`src/rtl/ahb_ap_master.sv`:
```
`default_nettype none
// ahb_ap_master: single-transfer AHB-Lite master behind the access point. Rev 1.0
// Optional build macro AHB_MASTER_TIMEOUT_EN aborts a transfer stuck on HREADY low.
module ahb_ap_master #(
  parameter int unsigned TIMEOUT_CYCLES = 256,
  parameter logic [3:0]  HPROT_VAL      = 4'b0011
) (
  input  logic        CLK,
  input  logic        RST,
  input  logic        ren,
  input  logic        wen,
  input  logic        byte_en,
  input  logic [31:0] addr,
  input  logic [31:0] wdata,
  output logic [31:0] rdata,
  output logic        busy,
  output logic        done,
  output logic        err,
  output logic [31:0] HADDR,
  output logic [1:0]  HTRANS,
  output logic        HWRITE,
  output logic [2:0]  HSIZE,
  output logic [2:0]  HBURST,
  output logic [3:0]  HPROT,
  output logic        HMASTLOCK,
  output logic [31:0] HWDATA,
  input  logic [31:0] HRDATA,
  input  logic        HREADY,
  input  logic        HRESP
);

  typedef enum logic [2:0] {
    S_IDLE = 3'd0,
    S_ADDR = 3'd1,
    S_DATA = 3'd2,
    S_ERR2 = 3'd3,
    S_DONE = 3'd4
  } state_t;

  state_t      state, state_nxt;
  logic [31:0] addr_lat, wdata_lat;
  logic [2:0]  size_lat;
  logic        byte_lat, write_lat;
  logic        accept, set_err, capture, timeout_hit;
  logic [7:0]  rd_lane;

`ifdef AHB_MASTER_TIMEOUT_EN
  localparam int unsigned CNT_W = $clog2(TIMEOUT_CYCLES + 1);
  logic [CNT_W-1:0] low_cnt;
  logic             bus_phase;

  assign bus_phase   = (state == S_ADDR) || (state == S_DATA) || (state == S_ERR2);
  // Fires on the cycle that would be the TIMEOUT_CYCLES-th consecutive low cycle.
  assign timeout_hit = bus_phase && !HREADY && (low_cnt == CNT_W'(TIMEOUT_CYCLES - 1));

  always_ff @(posedge CLK) begin
    if (RST || !bus_phase || HREADY) low_cnt <= '0;
    else                             low_cnt <= low_cnt + 1'b1;
  end
`else
  assign timeout_hit = 1'b0;
`endif

  always_ff @(posedge CLK) begin
    if (RST) state <= S_IDLE;
    else     state <= state_nxt;
  end

  always_comb begin
    state_nxt = state;
    accept    = 1'b0;
    set_err   = 1'b0;
    capture   = 1'b0;
    HTRANS    = 2'b00;
    case (state)
      S_IDLE: begin
        if (ren || wen) begin
          accept = 1'b1;
          // Misaligned word accesses never reach the bus.
          if (!byte_en && (addr[1:0] != 2'b00)) begin
            state_nxt = S_DONE;
            set_err   = 1'b1;
          end else begin
            state_nxt = S_ADDR;
          end
        end
      end
      S_ADDR: begin
        HTRANS = 2'b10;
        if (HREADY) state_nxt = S_DATA;
        else if (timeout_hit) begin
          state_nxt = S_DONE;
          set_err   = 1'b1;
        end
      end
      S_DATA: begin
        if (HREADY) begin
          state_nxt = S_DONE;
          if (HRESP) set_err = 1'b1;
          else       capture = !write_lat;
        end else if (HRESP) begin
          state_nxt = S_ERR2;
        end else if (timeout_hit) begin
          state_nxt = S_DONE;
          set_err   = 1'b1;
        end
      end
      S_ERR2: begin
        if (HREADY || timeout_hit) begin
          state_nxt = S_DONE;
          set_err   = 1'b1;
        end
      end
      S_DONE:  state_nxt = S_IDLE;
      default: state_nxt = S_IDLE;
    endcase
  end

  always_comb begin
    rd_lane = HRDATA[7:0];
    case (addr_lat[1:0])
      2'd1:    rd_lane = HRDATA[15:8];
      2'd2:    rd_lane = HRDATA[23:16];
      2'd3:    rd_lane = HRDATA[31:24];
      default: rd_lane = HRDATA[7:0];
    endcase
  end

  always_ff @(posedge CLK) begin
    if (RST) begin
      addr_lat  <= '0;
      wdata_lat <= '0;
      size_lat  <= '0;
      byte_lat  <= 1'b0;
      write_lat <= 1'b0;
      rdata     <= '0;
      err       <= 1'b0;
    end else begin
      if (accept) begin
        addr_lat  <= addr;
        wdata_lat <= wdata;
        byte_lat  <= byte_en;
        write_lat <= wen;
        size_lat  <= byte_en ? 3'b000 : 3'b010;
      end
      // err is sticky until the next command is accepted.
      if (accept)       err <= set_err;
      else if (set_err) err <= 1'b1;
      if (capture) rdata <= byte_lat ? {24'h0, rd_lane} : HRDATA;
    end
  end

  assign busy      = (state != S_IDLE);
  assign done      = (state == S_DONE);
  assign HADDR     = addr_lat;
  assign HWRITE    = write_lat;
  assign HSIZE     = size_lat;
  assign HWDATA    = byte_lat ? {4{wdata_lat[7:0]}} : wdata_lat;
  assign HBURST    = 3'b000;
  assign HPROT     = HPROT_VAL;
  assign HMASTLOCK = 1'b0;

endmodule
`default_nettype wire

```
`config.mk`:
```
export PLATFORM = ihp-sg13g2
export DESIGN_NAME = ahb_ap_master
export DESIGN_NICKNAME = d
export VERILOG_FILES = /design/src/rtl/ahb_ap_master.sv
export SDC_FILE = /design/constraint.sdc
export NUM_CORES = 1
export LEC_CHECK = 0
export BUFFER_PORTS_ARGS = -buffer_cell sg13g2_buf_2
export CAP_MARGIN = 20
export CORE_MARGIN = 18
export CORE_UTILIZATION = 51
export DETAILED_ROUTE_END_ITERATION = 7
export GPL_TIMING_DRIVEN = 0
export PLACE_DENSITY = 0.82
export SYNTH_ARGS = -nofsm -noshare
export SYNTH_HDL_FRONTEND = slang
export SYNTH_SLANG_ARGS = --single-unit
```
`constraint.sdc`:
```
create_clock -name CLK -period 1.7 [get_ports CLK]
set_clock_uncertainty 0.2 [all_clocks]
set_input_delay 0.34 -clock CLK [delete_from_list [all_inputs] [get_ports CLK]]
set_output_delay 0.34 -clock CLK [all_outputs]
set_load 0.01 [all_outputs]
```
`ihp-sg13g2_excerpts/config.mk`:
```
# Some lines of ihp-sg13g2/config.mk
# A value set with ?= is a default, which the design's own settings replace.
export DONT_USE_CELLS += \
sg13g2_lgcp_1 \
sg13g2_sighold \
sg13g2_slgcp_1 \
sg13g2_dfrbp_2
export CORE_MARGIN ?= 17.5
export PLACE_DENSITY ?= 0.65
export MIN_ROUTING_LAYER    ?= Metal2
export MAX_ROUTING_LAYER    ?= Metal5
```
`ihp-sg13g2_excerpts/tech.lef`:
```
# Some lines of ihp-sg13g2/lef/sg13g2_tech.lef
LAYER Metal2
  TYPE ROUTING ;
  DIRECTION VERTICAL ;
  PITCH 0.48 ;
  WIDTH 0.20 ;
END Metal2
LAYER Metal3
  TYPE ROUTING ;
  DIRECTION HORIZONTAL ;
  PITCH 0.42 ;
  WIDTH 0.20 ;
END Metal3
LAYER Metal4
  TYPE ROUTING ;
  DIRECTION VERTICAL ;
  PITCH 0.48 ;
  WIDTH 0.20 ;
END Metal4
LAYER Metal5
  TYPE ROUTING ;
  DIRECTION HORIZONTAL ;
  PITCH 0.42 ;
  WIDTH 0.20 ;
END Metal5
# Some lines of ihp-sg13g2/lef/sg13g2_stdcell.lef
SITE CoreSite
  CLASS CORE ;
  SIZE 0.48 BY 3.78 ;
END CoreSite
```
`ihp-sg13g2_excerpts/setRC.tcl`:
```
# Some lines of ihp-sg13g2/setRC.tcl
# Resistance in kohm and capacitance in pF, per um of wire. Final timing uses extracted values instead.
set_layer_rc -layer Metal2 -resistance 2.53519E-03 -capacitance 1.69121E-04
set_layer_rc -layer Metal3 -resistance 1.54329E-03 -capacitance 1.82832E-04
set_layer_rc -layer Metal4 -resistance 6.31424E-04 -capacitance 1.66454E-04
set_layer_rc -layer Metal5 -resistance 6.84051E-04 -capacitance 8.57431E-05
set_wire_rc -signal -resistance 2.07259E-03 -capacitance 1.73072E-04
set_wire_rc -clock -resistance 2.48603E-03 -capacitance 1.44812E-04
```
`ihp-sg13g2_excerpts/cells.lib`:
```
/* Parts of the Liberty data used for synthesis and timing (excerpt, values as in the source). It
   holds, for a selection of cell families, the type with the most instances after synthesis of the
   first run. Some cells of the worst setup path after layout of the first run are included. Some of
   that path's arcs have their delay table, in full. Of an arc's conditions, only those that set its
   delay on the path are kept. Further tables are examples, with their first few index points only.
   Everything else is left out. */
/* ihp-sg13g2/lib/sg13g2_stdcell_typ_1p20V_25C.lib */
library (sg13g2_stdcell_typ_1p20V_25C) {
  delay_model : table_lookup;
  capacitive_load_unit (1,pf);
  leakage_power_unit : "1pW";
  time_unit : "1ns";
  voltage_unit : "1V";
  nom_temperature : 25;
  nom_voltage : 1.2;
  operating_conditions (sg13g2_stdcell_typ_1p20V_25C) {
    process : 1;
    temperature : 25;
    voltage : 1.2;
  }
  power_lut_template (POWER_7x7ds1) {
    variable_1 : input_transition_time;
    variable_2 : total_output_net_capacitance;
  }
  lu_table_template (TIMING_DELAY_7x7ds1) {
    variable_1 : input_net_transition;
    variable_2 : total_output_net_capacitance;
  }
  power_lut_template (passive_POWER_7x1ds1) {
    variable_1 : input_transition_time;
  }
  cell (sg13g2_a21oi_1) {
    area : 9.072;
    cell_leakage_power : 114.477;
    pin (Y) {
      direction : "output";
      function : "!((A1*A2)+B1)";
    }
    pin (A1) {
      direction : "input";
      capacitance : 0.00301392;
    }
    pin (A2) {
      direction : "input";
      capacitance : 0.00304949;
    }
    pin (B1) {
      direction : "input";
      capacitance : 0.00287829;
    }
  }
  cell (sg13g2_buf_1) {
    area : 7.2576;
    cell_leakage_power : 110.317;
    pin (X) {
      direction : "output";
      function : "A";
    }
    pin (A) {
      direction : "input";
      capacitance : 0.00226339;
    }
  }
  cell (sg13g2_dfrbpq_1) {
    area : 48.9888;
    cell_leakage_power : 510.516;
    pin (Q) {
      direction : "output";
      function : "IQ";
    }
    pin (CLK) {
      direction : "input";
      capacitance : 0.00276968;
      internal_power () {
        rise_power (passive_POWER_7x1ds1) {
          index_1 ("0.0186, 0.0966");
          values ( \
            "0.0110468, 0.0106605" \
          );
        }
      }
    }
    pin (D) {
      direction : "input";
      capacitance : 0.00141962;
    }
    pin (RESET_B) {
      direction : "input";
      capacitance : 0.00508666;
    }
    ff (IQ,IQN) {
      clear : "RESET_B'";
      clocked_on : "CLK";
      next_state : "D";
    }
  }
  cell (sg13g2_dfrbpq_2) {
    area : 50.8032;
    pin (Q) {
      direction : "output";
      function : "IQ";
      timing () {
        related_pin : "CLK";
        timing_sense : non_unate;
        timing_type : rising_edge;
        cell_rise (TIMING_DELAY_7x7ds1) {
          index_1 ("0.0186, 0.0966, 0.174, 0.3294, 0.6408, 1.263, 2.5074");
          index_2 ("0.001, 0.0468, 0.078, 0.1296, 0.216, 0.36, 0.6");
          values ( \
            "0.167479, 0.239245, 0.282804, 0.354412, 0.474129, 0.673521, 1.006", \
            "0.205028, 0.276785, 0.320311, 0.392013, 0.511729, 0.711206, 1.04357", \
            "0.230715, 0.302456, 0.345941, 0.417511, 0.537241, 0.736556, 1.0695", \
            "0.269105, 0.340814, 0.384362, 0.455974, 0.575667, 0.774967, 1.10725", \
            "0.3243, 0.396061, 0.439583, 0.511148, 0.630938, 0.830225, 1.16242", \
            "0.400433, 0.47233, 0.515871, 0.587529, 0.707205, 0.906748, 1.23883", \
            "0.502744, 0.575123, 0.618683, 0.690349, 0.810033, 1.00941, 1.34157" \
          );
        }
      }
    }
    pin (CLK) {
      direction : "input";
      capacitance : 0.00277906;
    }
    pin (D) {
      direction : "input";
      capacitance : 0.00142328;
    }
    pin (RESET_B) {
      direction : "input";
      capacitance : 0.00513072;
    }
    ff (IQ,IQN) {
      clear : "RESET_B'";
      clocked_on : "CLK";
      next_state : "D";
    }
  }
  cell (sg13g2_nand2_1) {
    area : 7.2576;
    cell_leakage_power : 81.2456;
    pin (Y) {
      direction : "output";
      function : "!(A*B)";
      internal_power () {
        related_pin : "B";
        rise_power (POWER_7x7ds1) {
          index_1 ("0.0186, 0.0966, 0.174");
          index_2 ("0.001, 0.0234, 0.039");
          values ( \
            "0.00191815, 0.00206323, 0.00203896", \
            "0.00176814, 0.00192937, 0.00193448", \
            "0.00188254, 0.00186873, 0.00190522" \
          );
        }
      }
    }
    pin (A) {
      direction : "input";
      capacitance : 0.00288593;
    }
    pin (B) {
      direction : "input";
      capacitance : 0.00297812;
    }
  }
  cell (sg13g2_o21ai_1) {
    area : 9.072;
    pin (Y) {
      direction : "output";
      function : "!((A1+A2)*B1)";
      timing () {
        related_pin : "B1";
        timing_sense : negative_unate;
        timing_type : combinational;
        when : "(!A1 * A2)";
        cell_rise (TIMING_DELAY_7x7ds1) {
          index_1 ("0.0186, 0.0966, 0.174, 0.3294, 0.6408, 1.263, 2.5074");
          index_2 ("0.001, 0.0234, 0.039, 0.0648, 0.108, 0.18, 0.3");
          values ( \
            "0.0262113, 0.103863, 0.156151, 0.242507, 0.386914, 0.627693, 1.0289", \
            "0.049992, 0.147256, 0.200681, 0.287231, 0.43188, 0.672791, 1.0747", \
            "0.0625123, 0.18345, 0.241251, 0.329751, 0.474512, 0.715363, 1.11694", \
            "0.0802571, 0.241576, 0.311932, 0.411152, 0.56194, 0.803997, 1.20556", \
            "0.103777, 0.328262, 0.421662, 0.547293, 0.722422, 0.979961, 1.38616", \
            "0.13537, 0.446501, 0.576663, 0.744918, 0.972709, 1.28196, 1.72688", \
            "0.176977, 0.604649, 0.788552, 1.02673, 1.33513, 1.7471, 2.29607" \
          );
        }
      }
    }
    pin (A1) {
      direction : "input";
      capacitance : 0.00337155;
    }
    pin (A2) {
      direction : "input";
      capacitance : 0.0033406;
    }
    pin (B1) {
      direction : "input";
      capacitance : 0.00320963;
    }
  }
}
```
; ---- Word-level counts from Yosys, hierarchy flattened
; Cells that the tools add are included.
[word_totals]
reg_bits = 105
in_bits = 103
out_inout_bits = 113
elab_cells = 53
[op_classes]
eq_ne = 11
muxes = 25
reduce_logical = 9
[op_table]
columns = cell, n
row1 = $mux 32, 2
row2 = $pmux 8 s3, 1
row3 = $mux 3, 6
row4 = $mux 1, 12
row5 = $pmux 3 s4, 1
row6 = $eq 3x2->1 const B, 2
row7 = $ne 2x2->1 const B, 3
row8 = $eq 2x2->1 const B, 2
row9 = $mux 2, 2
row10 = $reduce_and 4->1, 1
row11 = $reduce_bool 2->1, 2
row12 = $eq 3x1->1 const B, 1
row13 = $eq 3x3->1 const B, 1
row14 = $logic_not 3->1, 1
row15 = $ne 3x3->1 const B, 1
row16 = $pmux 1 s3, 1
row17 = $reduce_bool 3->1, 1
row18 = $eq 2x1->1 const B, 1
row19 = $logic_not 1->1, 2
row20 = $logic_and 1x1->1, 1
row21 = $logic_or 1x1->1, 1

; ---- Depth between registers and ports, before layout
; Gate-level depths: netlist of the first run.
[depth]
ltp_word = 7
depth_mapped = 8
depth_no_buf = 4

; ---- Worst setup path before layout of the first run
; OpenSTA, ideal clock, no wires.
[synth_path]
kind = input port to flip-flop
startpoint = in wen
endpoint = reg addr_lat[0], in the netlist HADDR[0]
setup_time_ps = 128
arrival_time_ps = 952
t_required_ps = 1372
path_slack_ps = 419
path_stages = 7
n_path_buf = 3
path_cell_list = nor2_1 -> nand2b_1 -> buf_2 -> buf_8 -> buf_4 -> nand2_1 -> a21oi_2
[synth_between]
elab_chain_cells = 3
[synth_rtl]
columns = element, line_no
row1 = "start, declared", 11  ; input logic wen,
row2 = $logic_or 1x1->1, 77  ; if (ren || wen) begin
row3 = $mux 1, 77
row4 = $mux 1, 75  ; case (state)
row5 = "end signal, assigned", 140  ; addr_lat <= addr;
row6 = "end, declared", 41  ; logic [31:0] addr_lat, wdata_lat;
; Every way passes these cells.
; A chain may end at the register's enable or synchronous reset.

; ---- Final worst setup path of the first run
[layout_path]
startpoint = reg byte_lat
endpoint = out HWDATA[15]
[layout_between]
elab_chain_cells = 1
[layout_rtl]
columns = element, line_no
row1 = "start, declared", 43  ; logic byte_lat, write_lat;
row2 = "start signal, assigned", 142  ; byte_lat <= byte_en;
row3 = $mux 32, 158  ; assign HWDATA = byte_lat ? {4{wdata_lat[7:0]}} : wdata_lat;
row4 = "end, declared", 26  ; output logic [31:0] HWDATA,
; Every way passes these cells.

; ---- Cells and area after synthesis of the first run, for the excerpt's cell types
[synth_cells_by_type]
columns = cell, n, total_area_um2
row1 = nand2_1, 141, 1023.3
row2 = dfrbpq_1, 103, 5045.8
row3 = a21oi_1, 71, 644.1
row4 = buf_1, 41, 297.6
row5 = o21ai_1, 25, 226.8
row6 = types not in the excerpt (28), 222, 2616.3
row7 = all cells, 603, 9853.9

; ---- Slew, load and delay along the final worst setup path of the first run
; Extracted parasitics: loads include the wires, and delays are computed at the effective capacitance, not at the whole load.
[layout_launch]
kind = flip-flop to output port
launch_clk_at_ns = 0.2890
[layout_arcs]
columns = cell, pins, edges, wire_delay_in_ns, in_slew_ns, fanout, load_pF, arc_delay_ns
row1 = dfrbpq_2, CLK->Q, rise->rise, 0.0000, 0.0300, 3, 0.0114, 0.1892
row2 = buf_2, A->X, rise->rise, 0.0001, 0.0371, 3, 0.0211, 0.0957
row3 = buf_8, A->X, rise->rise, 0.0002, 0.0530, 8, 0.0470, 0.0905
row4 = buf_8, A->X, rise->rise, 0.0002, 0.0366, 3, 0.0192, 0.0717
row5 = buf_8, A->X, rise->rise, 0.0002, 0.0236, 8, 0.0442, 0.0751
row6 = nand2_2, A->Y, rise->fall, 0.0005, 0.0342, 3, 0.0214, 0.0784
row7 = o21ai_1, B1->Y, fall->rise, 0.0003, 0.0764, 1, 0.0053, 0.0614
row8 = buf_2, A->X, rise->rise, 0.0000, 0.0881, 1, 0.0196, 0.1181
[layout_path_end]
arrival_time_ns = 1.0710
t_required_ns = 1.1600
path_slack_ns = 0.0890

==> results of run 1 <==
-- tightest hold or removal path: cells and delay by family --
family	cells	cell delay (ns)
compound gates	1	0.04
buf+inv	1	0.06
simple gates	1	0.03
-- worst max-delay path by stage --
| stage | end | slack, ns | cells after the start |
|---|---|---|---|
| after global routing | HWDATA[17] | 0.0007 | 6 |
| after global placement | HWDATA[22] | 0.11 | 5 |
| after detailed placement | wdata_lat[30] | -0.32 | 10 |
| final | HWDATA[15] | 0.09 | 7 |
| after CTS | HWDATA[22] | 0.009 | 7 |
| after floorplan | HADDR[0] | 0.42 | 7 |
-- layer usage --
layer | part of all wire (%) | global-route usage, % | wire length [µm]
Metal5 | 0.048 | 0 | 12
Metal3 | 44 | 16.8 | 11000
Metal2 | 53 | 27.8 | 13500
Metal4 | 2.8 | 0 | 710
-- Yosys cell counts, types with 2 or more instances --
cell type  number  area share (%)
buf_8          12             2.9
buf_16          4             1.8
nand3_1         8            0.74
inv_1          29             1.6
a221oi_1        8             1.2
a21oi_1        71             6.5
nor2b_1        10            0.92
nand2_1       141              10
buf_1          41             3.0
nor3_1         10            0.92
nor4_1          2            0.22
a22oi_1         2            0.22
nand3b_1       24             3.1
buf_4           5            0.74
nand2b_1       11             1.0
nor2_1         15             1.1
nand2_2        30             3.3
a21oi_2        30             4.4
o21ai_1        25             2.3
dfrbpq_1      103              51
buf_2           9            0.83
and2_1          2            0.18
-- per-stage QoR --
| stage | hold slack [ns] | worst slack [ns] |
|---|---|---|
| 3_3_place_gp | 0.0819 | 0.111 |
| 5_1_grt | 0.000778 | 0.000720 |
| 3_5_place_dp | 0.0839 | -0.320 |
| 2_1_floorplan | 0.0776 | 0.419 |
| 6_report | 0.0174 | 0.0890 |
| 4_1_cts | 0.000565 | 0.00879 |
-- cell families after synthesis --
family          count (synthesis)  share of synthesized area, %
compound gates                137                          14.8
flops                         103                          51.2
simple gates                  260                          22.8
buf+inv                       100                          10.9
mux                             1                         0.184
other cells                     2                         0.147
-- power breakdown --
part	switching, mW	internal, mW
clock network	0.724	1.42
logic	0.538	0.519
registers	0.0549	3.49
total	1.32	5.43
-- registers in the layout, summed over array words and instances, names as in the netlist --
register and cells:
rdata 32, state 3, wdata_lat 32, HWRITE 1, HADDR 32, err 1
byte_lat 1, HSIZE 1
-- cell type report --
class / instances / area (µm²) / area share [%]
sequential: 103 / 5050 / 35.8
multi-input combinational: 398 / 3750 / 26.6
timing repair buffer: 267 / 2580 / 18.3
buffer: 71 / 953 / 6.75
tie: 114 / 827 / 5.86
clock buffer: 17 / 749 / 5.31
inverter: 29 / 158 / 1.12
clock inverter: 9 / 49.0 / 0.347
-- what timing repair did --
item,in CTS,in global routing
resized for setup,29,9
hold buffers,4,15
pin swaps,0,2
setup endpoints to repair,52,57
hold endpoints to repair,4,15
setup buffers,0,3
==> key figures, run 1 <==
Layout
  – Fillers: between 800 and 900
  – Final core utilization: about three quarters
  – # diodes: 0
  – Layout area overhead: 43.2%
  – Layout cell share with drive strength beyond 1: around a third
  – Final net count: about 1.1k
  – Post-layout instance area: about 14,000 µm²
  – Commonest cells after routing, fill and taps aside: buf_2 (217), nand2_1 (133), tiehi (105)
  – Commonest non-fill, non-tap cell in the layout: buf_2
  – Cell Count, Final, Fillers Out: between 1k and 1.5k

Global route
  – Global-route wire length before repair: about 37,000 µm
  – GRT Residual Overflow: 0
  – GRT Overall Usage: 10.8%
  – Initial antenna violation count: 0
  – Maximum number of pins on one net before global-route repair: 17
  – Number of global-route vias before repair: 5,320

Timing
  – Setup TNS: 0 ns
  – Final Slew Violations: 0
  – Max-slew headroom: 89.2%
  – Final setup viols: 0
  – Worst-Margin Slew: about 0.27 ns
  – Max-fanout violation count: 1
  – Fin crit share: 94.8%
  – Min Tclk post-route: between 1.5 and 2 ns
  – Max Clock Freq: slightly above 0.6 GHz
  – Final Hold Vio Count: 0
  – RSZ-0062 raised after global routing: no

Setup path
  – RR Startpoint: state[2]
  – Worst setup path startpoint: byte_lat
  – Most Frequent Cell on Critical Path: buf_8
  – CP endpoint kind: output port
  – Worst EP arrival: roughly 1.1 ns
  – Critical Path Fanout Max: 8
  – Worst r2r path cells: 10
  – Delay-heaviest family, CP: buffers and inverters
  – CP Cell Sequence: buf_2 > buf_8 > buf_8 > buf_8 > nand2_2 > o21ai_1 > buf_2
  – Worst r2r dst: HADDR[11]
  – Required time of the critical path: about 1.2 ns
  – Reg2reg setup slack: between 0.08 and 0.09 ns
  – Critical setup path kind: flip-flop to output port
  – Worst path bufs/invs: 5
  – Critical path's largest stage delay: ~0.19 ns
  – Slowest CP cell: dfrbpq_2
  – CP Launch Type: flip-flop

Clock tree
  – Worst skew pair latency: between 0.2 and 0.3 ns
  – Clk sinks: between 100 and 150
  – CTS tree: built
  – Reg clk slew, reported paths: 0.03 ns
  – CTS buffer count: 17
  – Root Buffer: buf_8
  – Max Buffers Root-to-Sink: 2
  – Htree depth: 4

Synthesis
  – Synth Area per Inst: approximately 16 µm²
  – Synthesis-stage register bit count: between 100 and 150
  – Synth Warn #: 1
  – Top_reg_cell synth: dfrbpq_1
  – Yosys cell types: 33
  – Cell count after synthesis: approximately 600
  – Mapped Area: 9850 µm²
  – Register area share after synthesis: 51.2%

Route
  – Final WL: between 20,000 and 30,000 µm
  – Starting DRT DRC Count: approximately 270
  – Routed len/inst: 25.0 µm
  – Total number of vias: 5,145
  – DRT antenna net count: 0
  – 1st-pass router iterations: 4
  – # DRC: 0
  – Via density: ~5.1

Outcome
  – Failing checks: fanout limit
  – Status: finished with violations

Placement
  – Final HPWL DP: just over 20,000 µm
  – Placed Cells: 960
  – Port Buf Inserts: about 200
  – Routability cong.: between 0.5 and 0.6
  – Placed Instance Area: roughly 13,000 µm²

Power and ir drop
  – Power, Total: just under 7 mW
  – Leak: approximately 410 nW
  – PD cells: around 480 nW/µm²
  – Maximum vdd drop: approximately 0.012 V

Floorplan
  – Chip Height: 175 µm
  – Core Area: 18,900 µm²
  – Rows: 36
  – Full die area: 30,600 µm²
  – Die W: around 180 µm
  – Tap Count: 0
  – Starting Density: between 50% and 60%
  – I/O pin total: between 200 and 250

Hold path
  – Worst Hold Launch: addr[18]
  – Hold depth: 3
  – Worst Hold Path EP: HADDR[18]
  – Hold Path Class: input pin to flip-flop

Flow run
  – Number of max-cap violations: 0
Note: power is estimated with default switching activity, not from simulation.
==> run 2, diff against run 1 <==
- CELL_PAD_IN_SITES_DETAIL_PLACEMENT: default -> 1
- CELL_PAD_IN_SITES_GLOBAL_PLACEMENT: default -> 1
- CORE_UTILIZATION: 51 -> 39
- PLACE_DENSITY: 0.82 -> default
- PLACE_DENSITY_LB_ADDON: default -> 0.1
==> run 2 against run 1 <==
The run still ends with fanout limit unresolved. Cell area rose by 4.0%. Utilization fell by 15 points. Register-to-register slack got worse by 0.03 ns. Sequential share of layout area fell by 1.4 points. Wire length rose by 14%. Sequential cell count did not move. Critical path depth rose by 3. First-iteration DRC count fell by 19%. Non-clock buffer count rose by 28. Worst hold slack improved by 0.0016 ns. Via count rose by 1.0%. Power rose by 1.5%. Largest cell class unchanged. Highest routed layer is now Metal4.
==> key figures, run 2 (synthesized netlist as in run 1, its figures left out) <==
Floorplan
  – Starting Density: 40.1% (-12 points)
  – I/O pin total: 216 (unchanged)
  – Tap Count: 0 (unchanged)
  – Rows: 41 (+14%)
  – Core Area: 24,500 µm² (+30%)
  – Chip Height: 195 µm (+11%)
  – Full die area: 38,000 µm² (+24%)
  – Die W: 195 µm (+11%)

Timing
  – Max-slew headroom: 88.9% (-0.30 points)
  – Final Hold Vio Count: 0 (unchanged)
  – Final setup viols: 0 (unchanged)
  – Min Tclk post-route: 1.64 ns (+0.0263 ns)
  – Fin crit share: 96.3% (+1.5 points)
  – Final Slew Violations: 0 (unchanged)
  – Worst-Margin Slew: 0.277 ns (+0.00764 ns)
  – Setup TNS: 0 ns (unchanged)
  – Max-fanout violation count: 1 (unchanged)
  – WHS: 0.0190 ns (+0.00160 ns)
  – Max Clock Freq: 0.611 GHz (-1.6%)

Setup path
  – Required time of the critical path: 1.67 ns (+0.51 ns)
  – CP Launch Type: flip-flop
  – Critical path's largest stage delay: 0.18 ns (about the same)
  – CP endpoint kind: flip-flop
  – Worst path bufs/invs: 6 (+1)
  – Delay-heaviest family, CP: buffers and inverters
  – Critical setup path kind: flip-flop to flip-flop
  – Critical Path Fanout Max: 8 (unchanged)
  – Slowest CP cell: dfrbpq_1
  – Worst EP arrival: 1.61 ns (+0.54 ns)
  – CP Cell Sequence: buf_8 > nor3_2 > nor2b_2 > buf_8 > buf_16 > buf_4 > buf_16 > buf_2 > nand2_2 > a21oi_2
  – Reg2reg setup slack: 0.06 ns (-0.03 ns)

Clock tree
  – Worst skew pair latency: 0.30 ns (about the same)
  – Reg clk slew, reported paths: 0.03 ns (about the same)
  – Root Buffer: buf_8
  – Clk sinks: 103 (unchanged)
  – CTS buffer count: 17 (unchanged)
  – CTS tree: built
  – Max Buffers Root-to-Sink: 2 (unchanged)
  – Htree depth: 4 (unchanged)

Layout
  – Post-layout instance area: 14,700 µm² (+4.0%)
  – Commonest cells after routing, fill and taps aside: buf_2 (218), nand2_1 (133), tiehi (105)
  – Cell Count, Final, Fillers Out: 1,036 (+2.8%)
  – Commonest non-fill, non-tap cell in the layout: buf_2
  – Final net count: 1,132 (+2.5%)
  – # diodes: 0 (unchanged)
  – Fillers: 1,646 (+91%)
  – Layout area overhead: 48.9%
  – Layout cell share with drive strength beyond 1: 32.7% (-0.71 points)

Route
  – # DRC: 0 (unchanged)
  – Final WL: 28,900 µm (+14%)
  – Metal2 WL: 16,300 µm (+21%)
  – Total number of vias: 5,197 (+1.0%)
  – Via density: 5.02 (-1.7%)
  – Routed len/inst: 27.9 µm (+11%)
  – Metal3 WL: 12,300 µm (+12%)
  – Metal4 WL: 251 µm (-65%)
  – Starting DRT DRC Count: 219 (-19%)
  – DRT antenna net count: 0 (unchanged)
  – 1st-pass router iterations: 4 (unchanged)

Power and ir drop
  – Switching Fraction: 19.9% (+0.38 points)
  – Leak: 630 nW (+55%)
  – Maximum vdd drop: 0.00694 V (-44%)
  – Comb pwr share: 16.7% (+1.0 points)
  – PD cells: 467 nW/µm² (-2.4%)
  – Power, Total: 6.85 mW (+1.5%)
  – Seq pwr share: 51.7% (-0.8 points)
  – Psw: 1.36 mW (+3.5%)
  – Internal Pwr Total: 5.48 mW (+1.0%)
  – Clk pwr share: 31.6% (-0.2 points)

Placement
  – Final HPWL DP: 23,000 µm (+13%)
  – Placed Cells: 960 (unchanged)
  – Placed Instance Area: 12,800 µm² (unchanged)
  – Port Buf Inserts: 203 (unchanged)
  – Routability cong.: 0.585 (+2.5%)

Outcome
  – Failing checks: fanout limit
  – Status: finished with violations

Global route
  – Number of global-route vias before repair: 5,724 (+7.6%)
  – Global-route wire length before repair: 42,700 µm (+15%)
  – GRT Residual Overflow: 0 (unchanged)
  – Maximum number of pins on one net before global-route repair: 17 (unchanged)
  – Initial antenna violation count: 0 (unchanged)
  – GRT Overall Usage: 10.0% (-0.82 points)

Flow run
  – Number of max-cap violations: 0 (unchanged)

Hold path
  – Hold Path Class: input pin to flip-flop
## run 2: cell type report
| cell class | instances | area, µm² | area share (%) |
|---|---|---|---|
| flip-flops and latches | 103 | 5050 | 34.4 |
| multi-input cells | 398 | 3750 | 25.5 |
| repair buffers | 295 | 3090 | 21.0 |
| plain buffers | 71 | 1010 | 6.85 |
| tie cells | 114 | 827 | 5.64 |
| clock buffers | 17 | 749 | 5.11 |
| inverters | 29 | 158 | 1.08 |
| clock inverters | 9 | 49.0 | 0.334 |
## run 2: path summary, 6_finish.rpt
kind,cells past startpoint,start,endpoint
setup reg to reg,10,state[2],HADDR[24]
setup / recovery,10,state[2],HADDR[24]
hold / removal,3,addr[30],HADDR[30]
hold reg to reg,2,rdata[22],rdata[22]
## run 2: power groups by stage
| stage | registers, mW | logic (mW) | clock network [mW] |
|---|---|---|---|
| after floorplan | 3.57 | 0.573 | 0 |
| after global placement | 3.56 | 0.927 | 0 |
| after detailed placement | 3.57 | 1.00 | 0 |
| after CTS | 3.54 | 1.08 | 2.21 |
| after global routing | 3.55 | 1.24 | 2.29 |
| final | 3.54 | 1.14 | 2.17 |
## run 2: routing by layer
metal / GRT usage [%] / part of all wire, %
Metal2: 25.8 / 56
Metal3: 15.4 / 43
Metal4: 0 / 0.87
Metal5: 0 / 0
## run 2: per-stage QoR
step	utilization [%]	setup WS (ns)
floorplan	-	0.419
global placement	51.0	0.0353
detailed placement	52.2	-0.279
CTS	58.4	-0.0261
global route	59.8	-0.0243
finish	59.8	0.0627
## run 2: timing repair
action	in CTS	in global routing
setup buffers	0	5
gates resized for setup	33	13
hold buffers	36	9
hold endpoints to repair	36	9
endpoints found under the setup margin	48	54
pin swaps	0	2
## run 2: tightest hold or removal path, stage by stage
cell and delay [ns]:
buf_2 0.06, nand2_1 0.03, a21oi_1 0.05
==> run 3, diff against run 2 <==
--- a/config.mk
+++ b/config.mk
@@ -14,5 +14,5 @@
 export DETAILED_ROUTE_END_ITERATION = 7
 export GPL_TIMING_DRIVEN = 0
-export PLACE_DENSITY_LB_ADDON = 0.1
+export PLACE_DENSITY_LB_ADDON = 0.08
 export SYNTH_ARGS = -nofsm -noshare
 export SYNTH_HDL_FRONTEND = slang
==> constraint.sdc (replaced) <==
create_clock -name CLK -period 1.7 [get_ports CLK]
set_clock_uncertainty 0.2 [all_clocks]
set_input_delay 0 -clock CLK [delete_from_list [all_inputs] [get_ports CLK]]
set_output_delay 0 -clock CLK [all_outputs]
set_load 0.01 [all_outputs]
==> run 3 against run 2 <==
The flow still finishes with violations (fanout limit). First-iteration DRC count increased by 1.8%. Power grew 0.97%. Sequential power hardly changed. Critical path type unchanged. Largest cell class unchanged.
==> key figures, run 3 (synthesized netlist as in run 1, its figures left out) <==
Power and ir drop
  – Clk pwr share: 31.6% (about the same)
  – Maximum vdd drop: 0.00521 V (-25%)
  – Leak: 587 nW (-6.8%)
  – PD cells: 448 nW/µm² (-3.9%)
  – Power, Total: 6.91 mW (+0.97%)
  – Internal Pwr Total: 5.52 mW (+0.59%)
  – Switching Fraction: 20.2% (+0.30 points)
  – Seq pwr share: 51.2% (-0.5 points)
  – Comb pwr share: 17.2% (+0.5 points)
  – Psw: 1.40 mW (+2.5%)

Floorplan
  – I/O pin total: 216 (unchanged)
  – Starting Density: 40.1% (unchanged)
  – Full die area: 38,000 µm² (unchanged)
  – Core Area: 24,500 µm² (unchanged)
  – Die W: 195 µm (unchanged)
  – Chip Height: 195 µm (unchanged)
  – Rows: 41 (unchanged)
  – Tap Count: 0 (unchanged)

Setup path
  – Critical path's largest stage delay: 0.18 ns (about the same)
  – CP endpoint kind: flip-flop
  – Worst EP arrival: 1.59 ns (-0.02 ns)
  – Critical setup path kind: flip-flop to flip-flop
  – Slowest CP cell: dfrbpq_1
  – CP Launch Type: flip-flop
  – Critical Path Fanout Max: 8 (unchanged)
  – CP Cell Sequence: buf_8 > nor3_2 > nor2b_2 > buf_8 > buf_16 > buf_4 > buf_16 > buf_2 > nand2_2 > a21oi_2
  – Required time of the critical path: 1.67 ns (about the same)

Route
  – Total number of vias: 5,584 (+7.4%)
  – 1st-pass router iterations: 4 (unchanged)
  – Final WL: 31,300 µm (+8.3%)
  – Via density: 5.10 (+1.8%)
  – Routed len/inst: 28.6 µm (+2.5%)
  – # DRC: 0 (unchanged)
  – Metal2 WL: 17,300 µm (+5.7%)
  – DRT antenna net count: 0 (unchanged)
  – Metal3 WL: 13,100 µm (+6.3%)
  – Starting DRT DRC Count: 223 (+1.8%)
  – Metal4 WL: 922 µm (+270%)

Timing
  – WHS: 0.0345 ns (+0.0155 ns)
  – Min Tclk post-route: 1.63 ns (-0.0122 ns)
  – Setup ws final: 0.0749 ns (+0.0122 ns)
  – Fin crit share: 95.6% (-0.72 points)
  – Final Hold Vio Count: 0 (unchanged)
  – Max Clock Freq: 0.615 GHz (+0.75%)
  – Worst-Margin Slew: 0.272 ns (-0.00545 ns)
  – Final setup viols: 0 (unchanged)
  – Final Slew Violations: 0 (unchanged)
  – Max-slew headroom: 89.2% (+0.22 points)
  – Max-fanout violation count: 1 (unchanged)

Clock tree
  – Reg clk slew, reported paths: 0.03 ns (about the same)
  – Max Buffers Root-to-Sink: 2 (unchanged)
  – Htree depth: 4 (unchanged)
  – CTS tree: built
  – CTS buffer count: 17 (unchanged)
  – Root Buffer: buf_8
  – Worst skew pair latency: 0.30 ns (about the same)
  – Clk sinks: 103 (unchanged)

Placement
  – Placed Instance Area: 12,800 µm² (unchanged)
  – Place WS: -0.327 ns (-0.0478 ns)
  – Port Buf Inserts: 203 (unchanged)
  – Routability cong.: 0.599 (+2.3%)
  – Final HPWL DP: 23,100 µm (+0.39%)

Outcome
  – Failing checks: fanout limit
  – Status: finished with violations

Layout
  – Post-layout instance area: 15,400 µm² (+5.1%)
  – Commonest non-fill, non-tap cell in the layout: buf_2
  – Fillers: 1,634 (-0.73%)
  – Layout area overhead: 56.5%
  – Final core utilization: 62.8% (+3.1 points)
  – Commonest cells after routing, fill and taps aside: buf_2 (219), nand2_1 (133), dlygate4sd3_1 (106)
  – Layout cell share with drive strength beyond 1: 30.3% (-2.4 points)
  – Final net count: 1,190 (+5.1%)
  – # diodes: 0 (unchanged)

Global route
  – Metal3 Use GR: 16.3% (+0.91 points)
  – GRT Residual Overflow: 0 (unchanged)
  – GR Util Metal2: 29.0% (+3.2 points)
  – Number of global-route vias before repair: 6,164 (+7.7%)
  – Maximum number of pins on one net before global-route repair: 17 (unchanged)
  – Grt Metal4 use: 0.255% (+0.25 points)
  – Global routing's busiest layer: Metal2
  – GRT Overall Usage: 11.0% (+1.0 points)
  – Initial antenna violation count: 0 (unchanged)
  – Global-route wire length before repair: 47,200 µm (+11%)

Flow run
  – Number of max-cap violations: 0 (unchanged)

Hold path
  – Hold Path Class: input pin to flip-flop
## run 3: changes by cell type in the layout (fill, tap and decap cells not counted)
cell / delta
dlygate4sd3_1: +61
buf_8: -5
buf_1: +4
buf_16: -4
buf_2: +1
buf_4: +1
dfrbpq_1: +1
dfrbpq_2: -1
nor2b_1: -1
nor2b_2: +1
## run 3: layer usage
metal / vias up / share of wire, %
Metal4: 0 / 2.9
Metal2: 2586 / 55
Metal3: 97 / 42
Metal1: 2901 / -
Metal5: - / 0
## run 3: through the flow
stage               TNS [ns]  cells
detailed placement     -6.62    960
CTS                  -0.0503   1092
finish                     0   1094
global placement           0    918
floorplan                  0    715
global route        -0.00544   1094
## run 3: path summary, 6_finish.rpt
check	depth (start not counted)	slack, ns	end	from
hold / removal	7	0.03	HADDR[30]	ren
setup / recovery	10	0.07	HADDR[12]	state[0]
setup reg to reg	10	0.07	HADDR[12]	state[0]
hold reg to reg	2	0.09	rdata[18]	rdata[18]
## run 3: timing repair
item	CTS	global route
hold endpoints to repair	103	0
pin swaps	1	2
setup buffers	0	2
endpoints found under the setup margin	46	60
hold buffers	106	0
gates resized for setup	10	12
## run 3: critical path, delay by kind of cell, from the launching register on
family / cells / cell delay, ns
compound gates: 1 / 0.07
simple gates: 3 / 0.38
buf+inv: 6 / 0.65
flops: 1 / 0.18
## run 3: power by group through the flow
stage / clock network [mW] / registers [mW] / logic (mW)
floorplan: 0 / 3.57 / 0.573
global placement: 0 / 3.56 / 0.929
detailed placement: 0 / 3.57 / 1.00
CTS: 2.21 / 3.54 / 1.16
global route: 2.29 / 3.55 / 1.30
finish: 2.18 / 3.54 / 1.19
## run 3: layout make-up
type	count	area, µm²	area share (%)
buffer	71	916	5.94
clock buffer	17	749	4.86
clock inverter	9	49.0	0.318
inverter	29	158	1.02
multi-input combinational	398	3750	24.3
sequential	103	5050	32.7
tie	114	827	5.36
timing repair buffer	353	3930	25.5
